[config.mk]
export PLATFORM = ihp-sg13g2
export DESIGN_NAME = ahb_slave_port_arbiter
export DESIGN_NICKNAME = d
export VERILOG_FILES = /design/src/rtl/ahb_slave_port_arbiter.sv
export SDC_FILE = /design/constraint.sdc
export NUM_CORES = 1
export LEC_CHECK = 0
export BUFFER_PORTS_ARGS = -buffer_cell sg13g2_buf_2
export CAP_MARGIN = 20
export CORE_AREA = 18 18 81 84
export DETAILED_ROUTE_END_ITERATION = 7
export DIE_AREA = 0 0 99 102
export HOLD_SLACK_MARGIN = 0.06
export PLACE_DENSITY = 0.8
export SETUP_SLACK_MARGIN = 0.5
export SKIP_CTS_REPAIR_TIMING = 1
export SLEW_MARGIN = 20
export SYNTH_ARGS = -nofsm -noshare
export SYNTH_HDL_FRONTEND = slang
export SYNTH_SLANG_ARGS = --single-unit
[constraint.sdc]
create_clock -name HCLK -period 1.75 [get_ports HCLK]
set_clock_uncertainty 0.2 [all_clocks]
set_input_delay 0.525 -clock HCLK [delete_from_list [all_inputs] [get_ports HCLK]]
set_output_delay 0.525 -clock HCLK [all_outputs]
set_load 0.05 [all_outputs]
[src/rtl/ahb_slave_port_arbiter.sv]
// Three-master arbiter for one shared AHB output port. It keeps bursts and locked sequences intact.
// Default build is round-robin with a hold limit; define ARB_FIXED_PRIORITY_EN for lowest-index-wins priority.
module ahb_slave_port_arbiter #(
   parameter int HOLD_LIMIT = 4
) (
   input  logic       HCLK,
   input  logic       HRESET,
   input  logic [2:0] REQ,
   input  logic [2:0] SEQ,
   input  logic [2:0] LOCK,
   input  logic       HREADYM,
   output logic [1:0] ADDR_SEL,
   output logic       ADDR_VALID,
   output logic [2:0] HGRANT,
   output logic [1:0] DATA_SEL,
   output logic       DATA_VALID,
   output logic       ARB_LOCKED
);

   typedef enum logic [1:0] {NONE, OWN, LOCKED} state_t;

   state_t     r_state, w_nstate;
   logic [1:0] r_owner, w_nowner, w_winner;
   logic [1:0] r_dsel;
   logic       r_dvalid;
   logic       w_eval_own;

   function automatic logic [1:0] mod3_add(input logic [1:0] v, input logic [1:0] k);
      logic [2:0] s;
      s = {1'b0, v} + {1'b0, k};
      return (s >= 3'd3) ? 2'(s - 3'd3) : s[1:0];
   endfunction

`ifdef ARB_FIXED_PRIORITY_EN
   always_comb begin
      w_winner = 2'd2;
      if (REQ[0])      w_winner = 2'd0;
      else if (REQ[1]) w_winner = 2'd1;
   end
`else
   logic [3:0] r_hold;
   logic [4:0] w_cnt;
   logic [1:0] w_o1, w_o2;
   logic       w_inc;

   // w_cnt includes the beat being accepted on this edge, so HOLD_LIMIT counts grants.
   assign w_inc = ADDR_VALID & REQ[r_owner] & ~SEQ[r_owner];
   assign w_cnt = {1'b0, r_hold} + {4'b0, w_inc};
   assign w_o1  = mod3_add(r_owner, 2'd1);
   assign w_o2  = mod3_add(r_owner, 2'd2);

   always_comb begin
      w_winner = r_owner;
      if (REQ[r_owner] && (w_cnt < 5'(HOLD_LIMIT))) w_winner = r_owner;
      else if (REQ[w_o1])                           w_winner = w_o1;
      else if (REQ[w_o2])                           w_winner = w_o2;
   end

   always_ff @(posedge HCLK) begin
      if (HRESET)
         r_hold <= 4'd0;
      else if (HREADYM) begin
         if ((w_nowner != r_owner) || (w_nstate == NONE)) r_hold <= 4'd0;
         else if (w_inc && (r_hold != 4'hf))             r_hold <= r_hold + 4'd1;
      end
   end
`endif

   always_comb begin
      w_nstate   = r_state;
      w_nowner   = r_owner;
      w_eval_own = 1'b0;
      case (r_state)
         NONE: begin
            if (|REQ) begin
               w_nowner = w_winner;
               w_nstate = LOCK[w_winner] ? LOCKED : OWN;
            end
         end
         LOCKED:  w_eval_own = ~LOCK[r_owner];
         default: w_eval_own = 1'b1;
      endcase
      // A released lock is re-arbitrated on the same edge, exactly like OWN.
      if (w_eval_own) begin
         if (REQ[r_owner] & (SEQ[r_owner] | LOCK[r_owner]))
            w_nstate = LOCK[r_owner] ? LOCKED : OWN;
         else if (~|REQ)
            w_nstate = NONE;
         else begin
            w_nowner = w_winner;
            w_nstate = LOCK[w_winner] ? LOCKED : OWN;
         end
      end
   end

   always_ff @(posedge HCLK) begin
      if (HRESET) begin
         r_state  <= NONE;
         r_owner  <= 2'd0;
         r_dsel   <= 2'd0;
         r_dvalid <= 1'b0;
      end else if (HREADYM) begin
         r_state  <= w_nstate;
         r_owner  <= w_nowner;
         r_dsel   <= r_owner;
         r_dvalid <= ADDR_VALID & REQ[r_owner];
      end
   end

   assign ADDR_SEL   = r_owner;
   assign ADDR_VALID = (r_state != NONE);
   assign HGRANT     = ADDR_VALID ? (3'b001 << r_owner) : 3'b000;
   assign DATA_SEL   = r_dsel;
   assign DATA_VALID = r_dvalid;
   assign ARB_LOCKED = (r_state == LOCKED);

endmodule

After elaboration in Yosys (flattened, before gate mapping)
Index checks and enable logic that the tools add are counted.
{ "classes": {"n_reduce_logical": 9, "n_eq_ne": 3, "n_mux": 33, "shifts": 1, "n_mul": 0, "n_lt_le_gt_ge": 7, "div_mod_pow": 0, "add_sub_neg": 6, "n_bitwise": 6} }
{ "op_table": {"columns": ["op", "n"], "rows": [
  ["two-way mux 2 bit", 17],
  ["binary-select mux 1 bit (select 2 bit)", 6],
  ["< comparator 2 x 3 -> 1 bit, second input constant", 4],
  ["two-way mux 4 bit", 2],
  [">= comparator 3 x 2 -> 1 bit, second input constant", 2],
  ["two-way mux 1 bit", 6],
  ["adder 4 x 1 -> 5 bit", 1],
  ["< comparator 5 x 3 -> 1 bit, second input constant", 1],
  ["adder 4 x 1 -> 4 bit, second input constant", 1],
  ["logical NOT 2 bit", 2],
  ["inequality test 4 bit, second input constant", 1],
  ["nonzero test 2 bit", 2],
  ["subtractor 2 bit, second input constant", 2],
  ["adder 2 x 1 -> 3 bit, second input constant", 1],
  ["adder 2 x 2 -> 3 bit, second input constant", 1],
  ["AND 1 bit", 3],
  ["two-way mux 3 bit", 1],
  ["OR reduction 3 bit", 1],
  ["<< shifter 1 x 2 -> 3 bit, first input constant", 1],
  ["== test 2 bit, second input constant", 1],
  ["logical AND 1 bit", 2],
  ["inequality test 2 bit", 1],
  ["NOT 1 bit", 2],
  ["case mux 1 bit (2 select lines)", 1],
  ["3 further kinds", 3]
]} }
{ "totals": {"ramBits": 0, "in_bits": 12, "latch_bits": 0, "reg_bits": 11, "mem_count": 0, "romBits": 0} }

Depth between registers and ports, before layout
Gate-level depths: netlist (run 1).
{ "logic_depth": {"word_depth": 18, "mapped_depth": 9, "mapped_depth_nobuf": 8} }

Least setup slack after synthesis (run 1)
OpenSTA, ideal clock, no wires.
{ "synth_path": {"kind": "reg2out", "startpoint": "register r_owner[1], in the netlist ADDR_SEL[1]", "endpoint": "output port HGRANT[2]", "t_arrival_ps": 1138, "path_slack_ps": -113, "path_stages_with_launch": 5, "cell_sequence": "dfrbpq_1 > buf_4 > inv_8 > buf_4 > nor3_1"} }
{ "synth_via": {"elab_chain_cells": 2} }
{ "synth_lines": {"columns": ["element", "line", "source"], "rows": [
  ["start: declaration", "23", "logic [1:0] r_owner, w_nowner, w_winner;"],
  ["start signal: assignment", "104", "r_owner <= w_nowner;"],
  ["<< shifter 1 x 2 -> 3 bit", "112", "assign HGRANT = ADDR_VALID ? (3'b001 << r_owner) : 3'b000;"],
  ["two-way mux 3 bit", "112", null],
  ["end: declaration", "14", "output logic [2:0] HGRANT,"]
]} }
No other way between the ends.

Final worst setup path (run 1)
{ "layout_path": {"startpoint": "input port SEQ[0]", "endpoint": "register r_state[1]"} }
{ "layout_via": {"elab_chain_cells": 14} }
{ "layout_lines": {"columns": ["element", "line", "source"], "rows": [
  ["start: declaration", "9", "input logic [2:0] SEQ,"],
  ["binary-select mux 1 bit (select 2 bit) *", "47, 85", null],
  ["two-way mux 1 bit (not written as such) *", "47, 85", null],
  ["NOT 1 bit", "47", "assign w_inc = ADDR_VALID & REQ[r_owner] & ~SEQ[r_owner];"],
  ["AND 1 bit", "47", null],
  ["adder 4 x 1 -> 5 bit", "48", "assign w_cnt = {1'b0, r_hold} + {4'b0, w_inc};"],
  ["< comparator 5 x 3 -> 1 bit", "54", "if (REQ[r_owner] && (w_cnt < 5'(HOLD_LIMIT))) w_winner = r_owner;"],
  ["logical AND 1 bit", "54", null],
  ["two-way mux 2 bit", "54", null],
  ["binary-select mux 1 bit (select 2 bit)", "77, 91", null],
  ["two-way mux 1 bit (not written as such)", "77, 91", null],
  ["two-way mux 2 bit", "77, 91", null],
  ["two-way mux 2 bit (on tied branches)", "75, 87", null],
  ["two-way mux 2 bit (on tied branches)", "73, 85", null],
  ["two-way mux 2 bit *", "84", "if (w_eval_own) begin"],
  ["end signal: assignment", "103", "r_state <= w_nstate;"],
  ["end: declaration", "22", "state_t r_state, w_nstate;"]
]} }
Mark *: on every way between the ends. The rest lies on a longest branch, timed or not. The select of a mux whose other input is x is not followed.
A chain may end at the register's enable or synchronous reset.

==> results of run 1 <==
==> metrics by stage <==
| stage | instances | util | setup WS [ns] | cell area, um^2 | hold slack, ns |
|---|---|---|---|---|---|
| 2_1_floorplan | 152 | - | 0.0241 | 2080 | 0.0762 |
| 3_3_place_gp | 194 | 0.571 | -0.131 | 2290 | 0.0878 |
| 3_5_place_dp | 194 | 0.571 | -0.184 | 2290 | 0.0968 |
| 4_1_cts | 198 | 0.580 | 0.00124 | 2320 | 0.120 |
| 5_1_grt | 214 | 0.737 | -0.0327 | 2950 | 0.131 |
| 6_report | 214 | 0.737 | 0.0109 | 2950 | 0.124 |
==> registers in the layout, indices dropped and copies added (netlist names) <==
signal,flops
r_hold,4
r_state,2
ADDR_SEL,2
DATA_VALID,1
DATA_SEL,2
==> metal layers <==
| layer | GRT usage | part of all wire |
|---|---|---|
| Metal4 | 0 | 0.090 |
| Metal3 | 0.0914 | 0.40 |
| Metal2 | 0.161 | 0.51 |
| Metal5 | 0 | 0 |
==> logic make-up (layout without fill, tap and decap cells) <==
logic type | after synthesis | after routing
AO/OA/AOI/OAI | 35 | 35
buffers and inverters | 17 | 79
flip-flops | 11 | 11
multiplexers | 6 | 6
other | 1 | 11
AND/OR/NAND/NOR | 72 | 72
==> worst paths after layout <==
| path | to | cells after the start | from | slack, ns |
|---|---|---|---|---|
| worst min register to register | r_hold[1] | 2 | r_hold[1] | 0.12 |
| worst max-delay path | r_state[1] | 10 | SEQ[0] | 0.01 |
| worst max register to register | r_state[1] | 10 | ADDR_SEL[0] | 0.07 |
| worst min-delay path | r_hold[1] | 2 | r_hold[1] | 0.12 |
==> cells in the final DEF, fill, tap and decap left out, types with 3 or more instances in the layout <==
cell type,synthesis,layout
a21oi_1,8,6
inv_1,7,8
nand2_1,16,12
nor3_1,6,3
nor2_1,10,7
and2_1,5,5
nor2_2,1,4
nand4_1,3,3
nand3_1,6,6
tiehi,1,11
nor2b_1,6,3
nor2b_2,1,4
mux2_1,4,4
buf_8,1,13
buf_1,1,28
dfrbpq_1,11,5
a22oi_1,4,4
buf_2,2,19
a221oi_1,7,7
nand2_2,0,4
o21ai_1,14,14
dfrbpq_2,0,6
nor3_2,1,4
buf_16,0,7
nand2b_1,7,6
==> layout make-up <==
class	instances	area [um^2]	share of cell area
clock buffer	3	27.2	0.00921
clock inverter	1	5.44	0.00184
inverter	10	78.0	0.0264
multi-input combinational	113	1230	0.415
sequential	11	550	0.186
tie	11	79.8	0.0270
timing repair buffer	65	987	0.334
==> where the power goes <==
part / switching, mW / total (mW) / internal [mW]
logic: 0.209 / 0.444 / 0.235
registers: 0.0156 / 0.389 / 0.373
clock network: 0.0614 / 0.0977 / 0.0363
total: 0.286 / 0.931 / 0.644
==> critical path: stages <==
cell and delay (ns):
buf_16 0.05, mux2_1 0.10, a22oi_1 0.10, a221oi_1 0.22
buf_8 0.14, buf_2 0.08, o21ai_1 0.08, a21oi_1 0.11
nand4_1 0.13, nand3_1 0.06
==> results.md, run 1 <==
* Status: completed
* Worst-Skew Late Latency at ~0.17 ns
* Max_cap viols at 0
* Vias in the first global route at 1,161
* Top post-synthesis cells by area: dfrbpq_1 29%, o21ai_1 6.8%, nand2_1 6.2%
* H-tree levels at 1
* CTS tree: done
* Critical path required time at ~1.6 ns
* Final WL at approximately 4.9 mm
* Max Clk Rate at 0.575 GHz
* WL per Instance at 22.9 um
* Via count at ~1,300
* CP arrival at approximately 1.6 ns
* Final setup TNS at 0 ns
* Layout cell share with drive strength beyond 1 at 0.350
* Std cell rows at 17
* Top cell type by total area after synthesis: dfrbpq_1
* Distinct cells, synth at 35
* Top post-synthesis cells by count: 16 x nand2_1, 14 x o21ai_1, 11 x dfrbpq_1, 10 x nor2_1, 8 x a21oi_1
* Worst setup EP type: flip-flop
* Compound-Gate Fraction of Synth Area at 0.198
* Crit path max fanout at 8
* CTS Buffer Depth at 2
* Final Setup Violations at 0
* Vias per cell at slightly above 6
* Register area share after synthesis at 0.289
* GR Util All Layers at 0.0614
* Ys flop type: dfrbpq_1
* Maximum VDD drop at between 0.003 and 0.004 V
* WL Metal3 at between 1.5 and 2 mm
* Chip height at a little over 100 um
* Tapcells at 0
* CP startpoint kind: primary input
* Largest net degree at the start of global routing at 9
* Hold crit path type: flip-flop to flip-flop
* Clock Tree Root: buf_2
* Initial Utilization at 0.465
* Tot Pwr at a little over 0.9 mW
* Total core area at around 4000 um^2
* Xor/xnor share of the synthesized area at 0
* TritonCTS buffer count at 3
* First-pass GRT wire length at ~7.1 mm
* Metal4 WL at 441 um
* Nets at 227
* Count of pins over their slew limit at 0
* Die ar. at just over 10,000 um^2
* Crit path kind: primary input to flip-flop
* Top-level I/O count at 22
* DR pass1 iterations at 4
* Final Cycle Share at 0.994
* Antenna violations before repair at 0
* Die width at 99 um
* Post-synthesis register bit count at 11
* Detail Placement HPWL at ~3.6 mm
* ANT nets after route at 0
* Syn avg cell area at 13.1 um^2
* Gpl congestion at just under 0.5
* WL Metal2 at ~2.5 mm
* Worst-margin pin slew at between 0.2 and 0.25 ns
* Number of diodes at 0
* Mapped cell area at 1870 um^2
* RSZ-0062 raised after global routing: true
* P_leak at around 98 nW
* Combinational family with the most area after synthesis: simple AND/OR/NAND/NOR gates
* Clk slew on worst S/H paths at roughly 0.08 ns
* Ratio of total power to cell area at 315 nW/um^2
* Final min period at 1.74 ns
* Starting DRT DRC Count at between 150 and 200
* Port Buf Inserts at 21
* Fillcell total at 175
* DR DRC count at 0
* Post-synthesis mux area share at 0.0603
* CTS sink count at 11
* Relative slew slack at 0.917
* Synth top area share at 0.289
* Synthesis-to-layout area growth at 58.4%
* Max-fanout violation count at 0
* Yosys warnings at 1
* Cells after Synth at approximately 140
* Simple-gate share of the synthesized area at 0.359
* Final hold vios at 0
* Most frequent cell after synthesis: nand2_1
* Total gr overflow at 0
No activity file was read; power rests on OpenSTA's default activity.
==> run 2, diff against run 1 <==
--- a/config.mk
+++ b/config.mk
@@ -7,9 +7,9 @@
 export LEC_CHECK = 0
 export BUFFER_PORTS_ARGS = -buffer_cell sg13g2_buf_2
 export CAP_MARGIN = 20
-export CORE_AREA = 18 18 81 84
+export CORE_AREA = 17 17 80 83
 export DETAILED_ROUTE_END_ITERATION = 7
-export DIE_AREA = 0 0 99 102
+export DIE_AREA = 0 0 97 100
 export HOLD_SLACK_MARGIN = 0.06
 export PLACE_DENSITY = 0.8
 export SETUP_SLACK_MARGIN = 0.5
==> results.md, run 2 (same netlist as run 1, synthesis figures left out) <==
* Final Setup Violations at 7
* Top reg by flops: r_hold
* Die width at approximately 97 um
* Metal4 WL at approximately 890 um
* Tot Pwr at 0.918 mW
* Chip height at roughly 100 um
* Commonest non-fill, non-tap cell in the layout: buf_1
* CP arrival at approximately 1.8 ns
* Initial Utilization at 0.494
* Gpl congestion at 0.454
* First-pass GRT wire length at about 7 mm
* Cell breakdown of the critical path: buf_16 > mux2_1 > a22oi_1 > a221oi_1 > buf_2 > buf_1 > nand2b_2 > nand2_2 > nor3_2 > or3_1
* Max_cap viols at 0
* CTS Buffer Depth at 2
* Worst-Skew Late Latency at 0.17 ns
* CTS sink count at 11
* Antenna violations before repair at 0
* Number of diodes at 0
* TritonCTS buffer count at 3
* Area of the multi-input gates at between 1000 and 1500 um^2
* Final setup TNS at -0.493 ns
* Clock Tree Root: buf_2
* Sw Pwr at about 0.3 mW
* Clk slew on worst S/H paths at approximately 0.080 ns
* Crit-path slowest cell: a221oi_1
* Final Cycle Share at 1.08
* Via count at between 1,000 and 1,500
* Max Clk Rate at between 0.5 and 0.6 GHz
* Starting DRT DRC Count at ~330
* Total gr overflow at 0
* Hold Crit Depth at 2
* WL Metal3 at around 1.9 mm
* Final hold vios at 0
* CP startpoint kind: primary input
* DR DRC count at 0
* WL Metal2 at 2.59 mm
* Int Pwr at between 0.6 and 0.7 mW
* Hold crit path type: flip-flop to flip-flop
* Vias per cell at approximately 6.4
* DR pass1 iterations at 4
* Status: complete, but fails checks
* Total core area at ~3800 um^2
* R2R depth at 9
* Largest net degree at the start of global routing at 9
* Nets at approximately 230
* WL per Instance at roughly 25 um
* Layout cell share with drive strength beyond 1 at 0.323
* Reg area at 550 um^2
* Failing checks: setup timing
* Ratio of total power to cell area at around 320 nW/um^2
* GR Util All Layers at 0.0653
* RSZ-0062 raised after global routing: true
* Vias in the first global route at around 1,200
* Crit path kind: primary input to flip-flop
* Combinational Power Share at 0.468
* Tapcells at 0
* Reg power frac at 0.428
* P_leak at around 88 nW
* Port Buf Inserts at 21
* Final WL at around 5.4 mm
* Die ar. at about 9700 um^2
* Worst setup EP type: flip-flop
* Sw Share at 0.320
* Count of pins over their slew limit at 0
* Max reg flops at 4
* Maximum VDD drop at around 0.0041 V
* Final min period at roughly 1.9 ns
* Layout Utilization at 0.765
* CTS tree: done
* Top-level I/O count at 22
* ANT nets after route at 0
* Part of the power in the clock network at 0.105
* Most frequent cells in the layout: 39 x buf_1, 18 x buf_2, 14 x o21ai_1
* Max-fanout violation count at 0
* H-tree levels at 1
* Crit path max fanout at 6
* Detail Placement HPWL at approximately 3.6 mm
* Std cell rows at 16
* Relative slew slack at 0.896
* Max incr delay on CP at about 0.27 ns
* Synthesis-to-layout area growth at 54.9%
* Fillcell total at 146
* Worst-margin pin slew at 0.260 ns
* Critical path required time at around 1.6 ns
* Setup ws final at -0.133 ns
[run 2: cell count changes in the layout (fill, tap and decap cells not counted), sizes merged]
cell	change
buf	+6
[run 2: final timing paths]
kind / slack, ns / endpoint / from
max: -0.13 / r_state[0] / SEQ[0]
min: 0.12 / r_hold[1] / r_hold[1]
max reg2reg: -0.06 / r_state[0] / ADDR_SEL[1]
min reg2reg: 0.12 / r_hold[1] / r_hold[1]
[run 2: area by class of cell]
cell class | instances | share of cell area
Clock buffer | 3 | 0.00942
Clock inverter | 1 | 0.00188
Inverter | 10 | 0.0270
Multi-Input combinational cell | 113 | 0.425
Sequential cell | 11 | 0.190
Tie cell | 11 | 0.0276
Timing Repair Buffer | 71 | 0.318
[run 2: worst max-delay path: cells and delay by family]
family	cells	cell delay (ns)
buffers and inverters	3	0.32
muxes	1	0.11
AOI/OAI and AO/OA	2	0.39
and+or+nand+nor	4	0.39
[run 2: per-layer routing]
metal	GRT usage	share of wire
Metal2	0.181	0.48
Metal5	0	0.0074
Metal3	0.0836	0.35
Metal4	0.0139	0.16
[run 2: per-stage QoR]
| stage | hold slack [ns] | instance area, um^2 | worst slack, ns | cells |
|---|---|---|---|---|
| after floorplan | 0.0762 | 2080 | 0.0241 | 152 |
| after global placement | 0.0860 | 2290 | -0.125 | 196 |
| after detailed placement | 0.0960 | 2290 | -0.179 | 196 |
| after CTS | 0.116 | 2320 | -0.0178 | 200 |
| after global routing | 0.139 | 2890 | -0.215 | 220 |
| final | 0.124 | 2890 | -0.133 | 220 |
[run 2: power groups by stage]
| stage | registers [mW] | logic, mW | clock network (mW) |
|---|---|---|---|
| 6_report | 0.393 | 0.429 | 0.0963 |
| 4_1_cts | 0.390 | 0.288 | 0.0992 |
| 5_1_grt | 0.394 | 0.457 | 0.110 |
| 2_1_floorplan | 0.401 | 0.212 | 0 |
| 3_5_place_dp | 0.398 | 0.286 | 0 |
| 3_3_place_gp | 0.396 | 0.277 | 0 |
==> run 3, diff against run 2 <==
--- a/config.mk
+++ b/config.mk
@@ -11,6 +11,7 @@
 export DETAILED_ROUTE_END_ITERATION = 7
 export DIE_AREA = 0 0 97 100
 export HOLD_SLACK_MARGIN = 0.06
+export MAX_ROUTING_LAYER = Metal4
 export PLACE_DENSITY = 0.8
 export SETUP_SLACK_MARGIN = 0.5
 export SKIP_CTS_REPAIR_TIMING = 1
==> results.md, run 3 (same netlist as run 1, synthesis figures left out) <==
* Total gr overflow at 0
* Final Cycle Share at 1.07
* GR Util All Layers at 0.0916
* Max_cap viols at 0
* Crit-path slowest cell: a221oi_1
* CTS Buffer Depth at 2
* Clk slew on worst S/H paths at 0.08 ns
* Antenna violations before repair at 0
* Max-fanout violation count at 0
* Part of the power in the clock network at 0.103
* Failing checks: setup timing
* Die width at 97 um
* Vias per cell at between 6 and 7
* Initial Utilization at 0.494
* Worst setup EP type: flip-flop
* Setup ws final at -0.121 ns
* Chip height at around 100 um
* Tapcells at 0
* Starting DRT DRC Count at between 200 and 300
* Worst-margin pin slew at around 0.24 ns
* Reg area at about 550 um^2
* Crit path max fanout at 6
* Layout cell share with drive strength beyond 1 at 0.321
* Crit path kind: primary input to flip-flop
* Commonest non-fill, non-tap cell in the layout: buf_1
* Largest net degree at the start of global routing at 9
* CP startpoint kind: primary input
* Max incr delay on CP at ~0.26 ns
* CP arrival at approximately 1.7 ns
* Nets at 234
* Cell breakdown of the critical path: buf_16 > mux2_1 > a22oi_1 > a221oi_1 > buf_2 > and2_1 > o21ai_1 > a221oi_1 > or3_1
* Int Pwr at 0.625 mW
* P_leak at just under 90 nW
* Std cell rows at 16
* Relative slew slack at 0.904
* ANT nets after route at 0
* Top reg by flops: r_hold
* DR pass1 iterations at 4
* Reg power frac at 0.426
* Clock Tree Root: buf_2
* CP bufs+invs at 2
* Layout Cells excl Fill at ~220
* Vias in the first global route at between 1,000 and 1,500
* Final Setup Violations at 6
* Critical path required time at 1.61 ns
* Count of pins over their slew limit at 0
* Number of diodes at 0
* Total core area at between 3000 and 4000 um^2
* Via count at about 1,400
* Final min period at between 1.5 and 2 ns
* Gpl congestion at 0.558
* TritonCTS buffer count at 3
* RSZ-0062 raised after global routing: true
* H-tree levels at 1
* Most frequent cells in the layout: 40 x buf_1, 18 x buf_2, 14 x o21ai_1
* Hold crit path type: flip-flop to flip-flop
* Detail Placement HPWL at approximately 3.6 mm
* Final hold vios at 0
* Maximum VDD drop at 0.00395 V
* Cell mode on critical path: a221oi_1
* Worst-Skew Late Latency at 0.17 ns
* Sw Share at 0.320
* Ratio of total power to cell area at 318 nW/um^2
* Area of the multi-input gates at around 1200 um^2
* Tot Pwr at 0.920 mW
* Final WL at roughly 5.5 mm
* Port Buf Inserts at 21
* Die ar. at just under 10,000 um^2
* Max reg flops at 4
* CTS sink count at 11
* Fillcell total at 147
* Top-level I/O count at 22
* Crit-path leading delay family: compound AO/OA/AOI/OAI gates
* Status: complete, but fails checks
* WL per Instance at ~25 um
* Synthesis-to-layout area growth at 55.3%
* Max Clk Rate at ~0.53 GHz
* First-pass GRT wire length at approximately 7 mm
* DR DRC count at 0
* DP Cell Count at 196
* CTS tree: done
* Combinational Power Share at 0.471
* Sw Pwr at just under 0.3 mW
==> run 3: cell count changes in the layout (fill, tap and decap cells not counted), sizes merged <==
cell / delta
buf: +1
==> run 3: worst reg2reg max path: cells and delay by family, from the launching register on <==
| kind | cells | stage delay (ns) |
|---|---|---|
| buffers and inverters | 1 | 0.17 |
| AO/OA/AOI/OAI | 4 | 0.64 |
| flip-flops | 1 | 0.27 |
| AND/OR/NAND/NOR | 3 | 0.42 |
==> run 3: power groups by stage <==
stage               registers, mW  logic [mW]  clock network, mW
detailed placement          0.398       0.286                  0
CTS                         0.390       0.288             0.0992
global placement            0.396       0.277                  0
floorplan                   0.401       0.212                  0
finish                      0.392       0.433             0.0943
global route                0.394       0.459              0.110
==> run 3: worst paths after layout <==
path,start,end,slack (ns),cells past startpoint
worst min-delay path,r_hold[1],r_hold[1],0.12,2
worst max-delay path,SEQ[0],r_state[0],-0.12,9
worst min register to register,r_hold[1],r_hold[1],0.12,2
worst max register to register,ADDR_SEL[1],r_state[0],-0.06,8
==> run 3: routing by layer <==
metal / vias to the layer above / wire, um / track usage
Metal5: - / 0 / -
Metal4: 0 / 874 / 0.0139
Metal3: 153 / 1990 / 0.0836
Metal2: 614 / 2670 / 0.181
Metal1: 662 / - / -
==> run 3: through the flow <==
stage | TNS (ns) | setup WS [ns] | hold slack (ns) | instance area, um^2 | util
finish | -0.343 | -0.121 | 0.118 | 2900 | 0.767
global route | -0.791 | -0.165 | 0.139 | 2900 | 0.767
CTS | -0.0178 | -0.0178 | 0.116 | 2320 | 0.616
detailed placement | -1.05 | -0.179 | 0.0960 | 2290 | 0.607
global placement | -0.681 | -0.125 | 0.0860 | 2290 | 0.607
floorplan | 0 | 0.0241 | 0.0762 | 2080 | -
==> run 3: final cells by class <==
class / instances / share of cell area
Clock buffer: 3 / 0.00940
Multi-Input combinational cell: 113 / 0.424
Timing Repair Buffer: 72 / 0.320
Sequential cell: 11 / 0.190
Tie cell: 11 / 0.0276
Clock inverter: 1 / 0.00188
Inverter: 10 / 0.0269
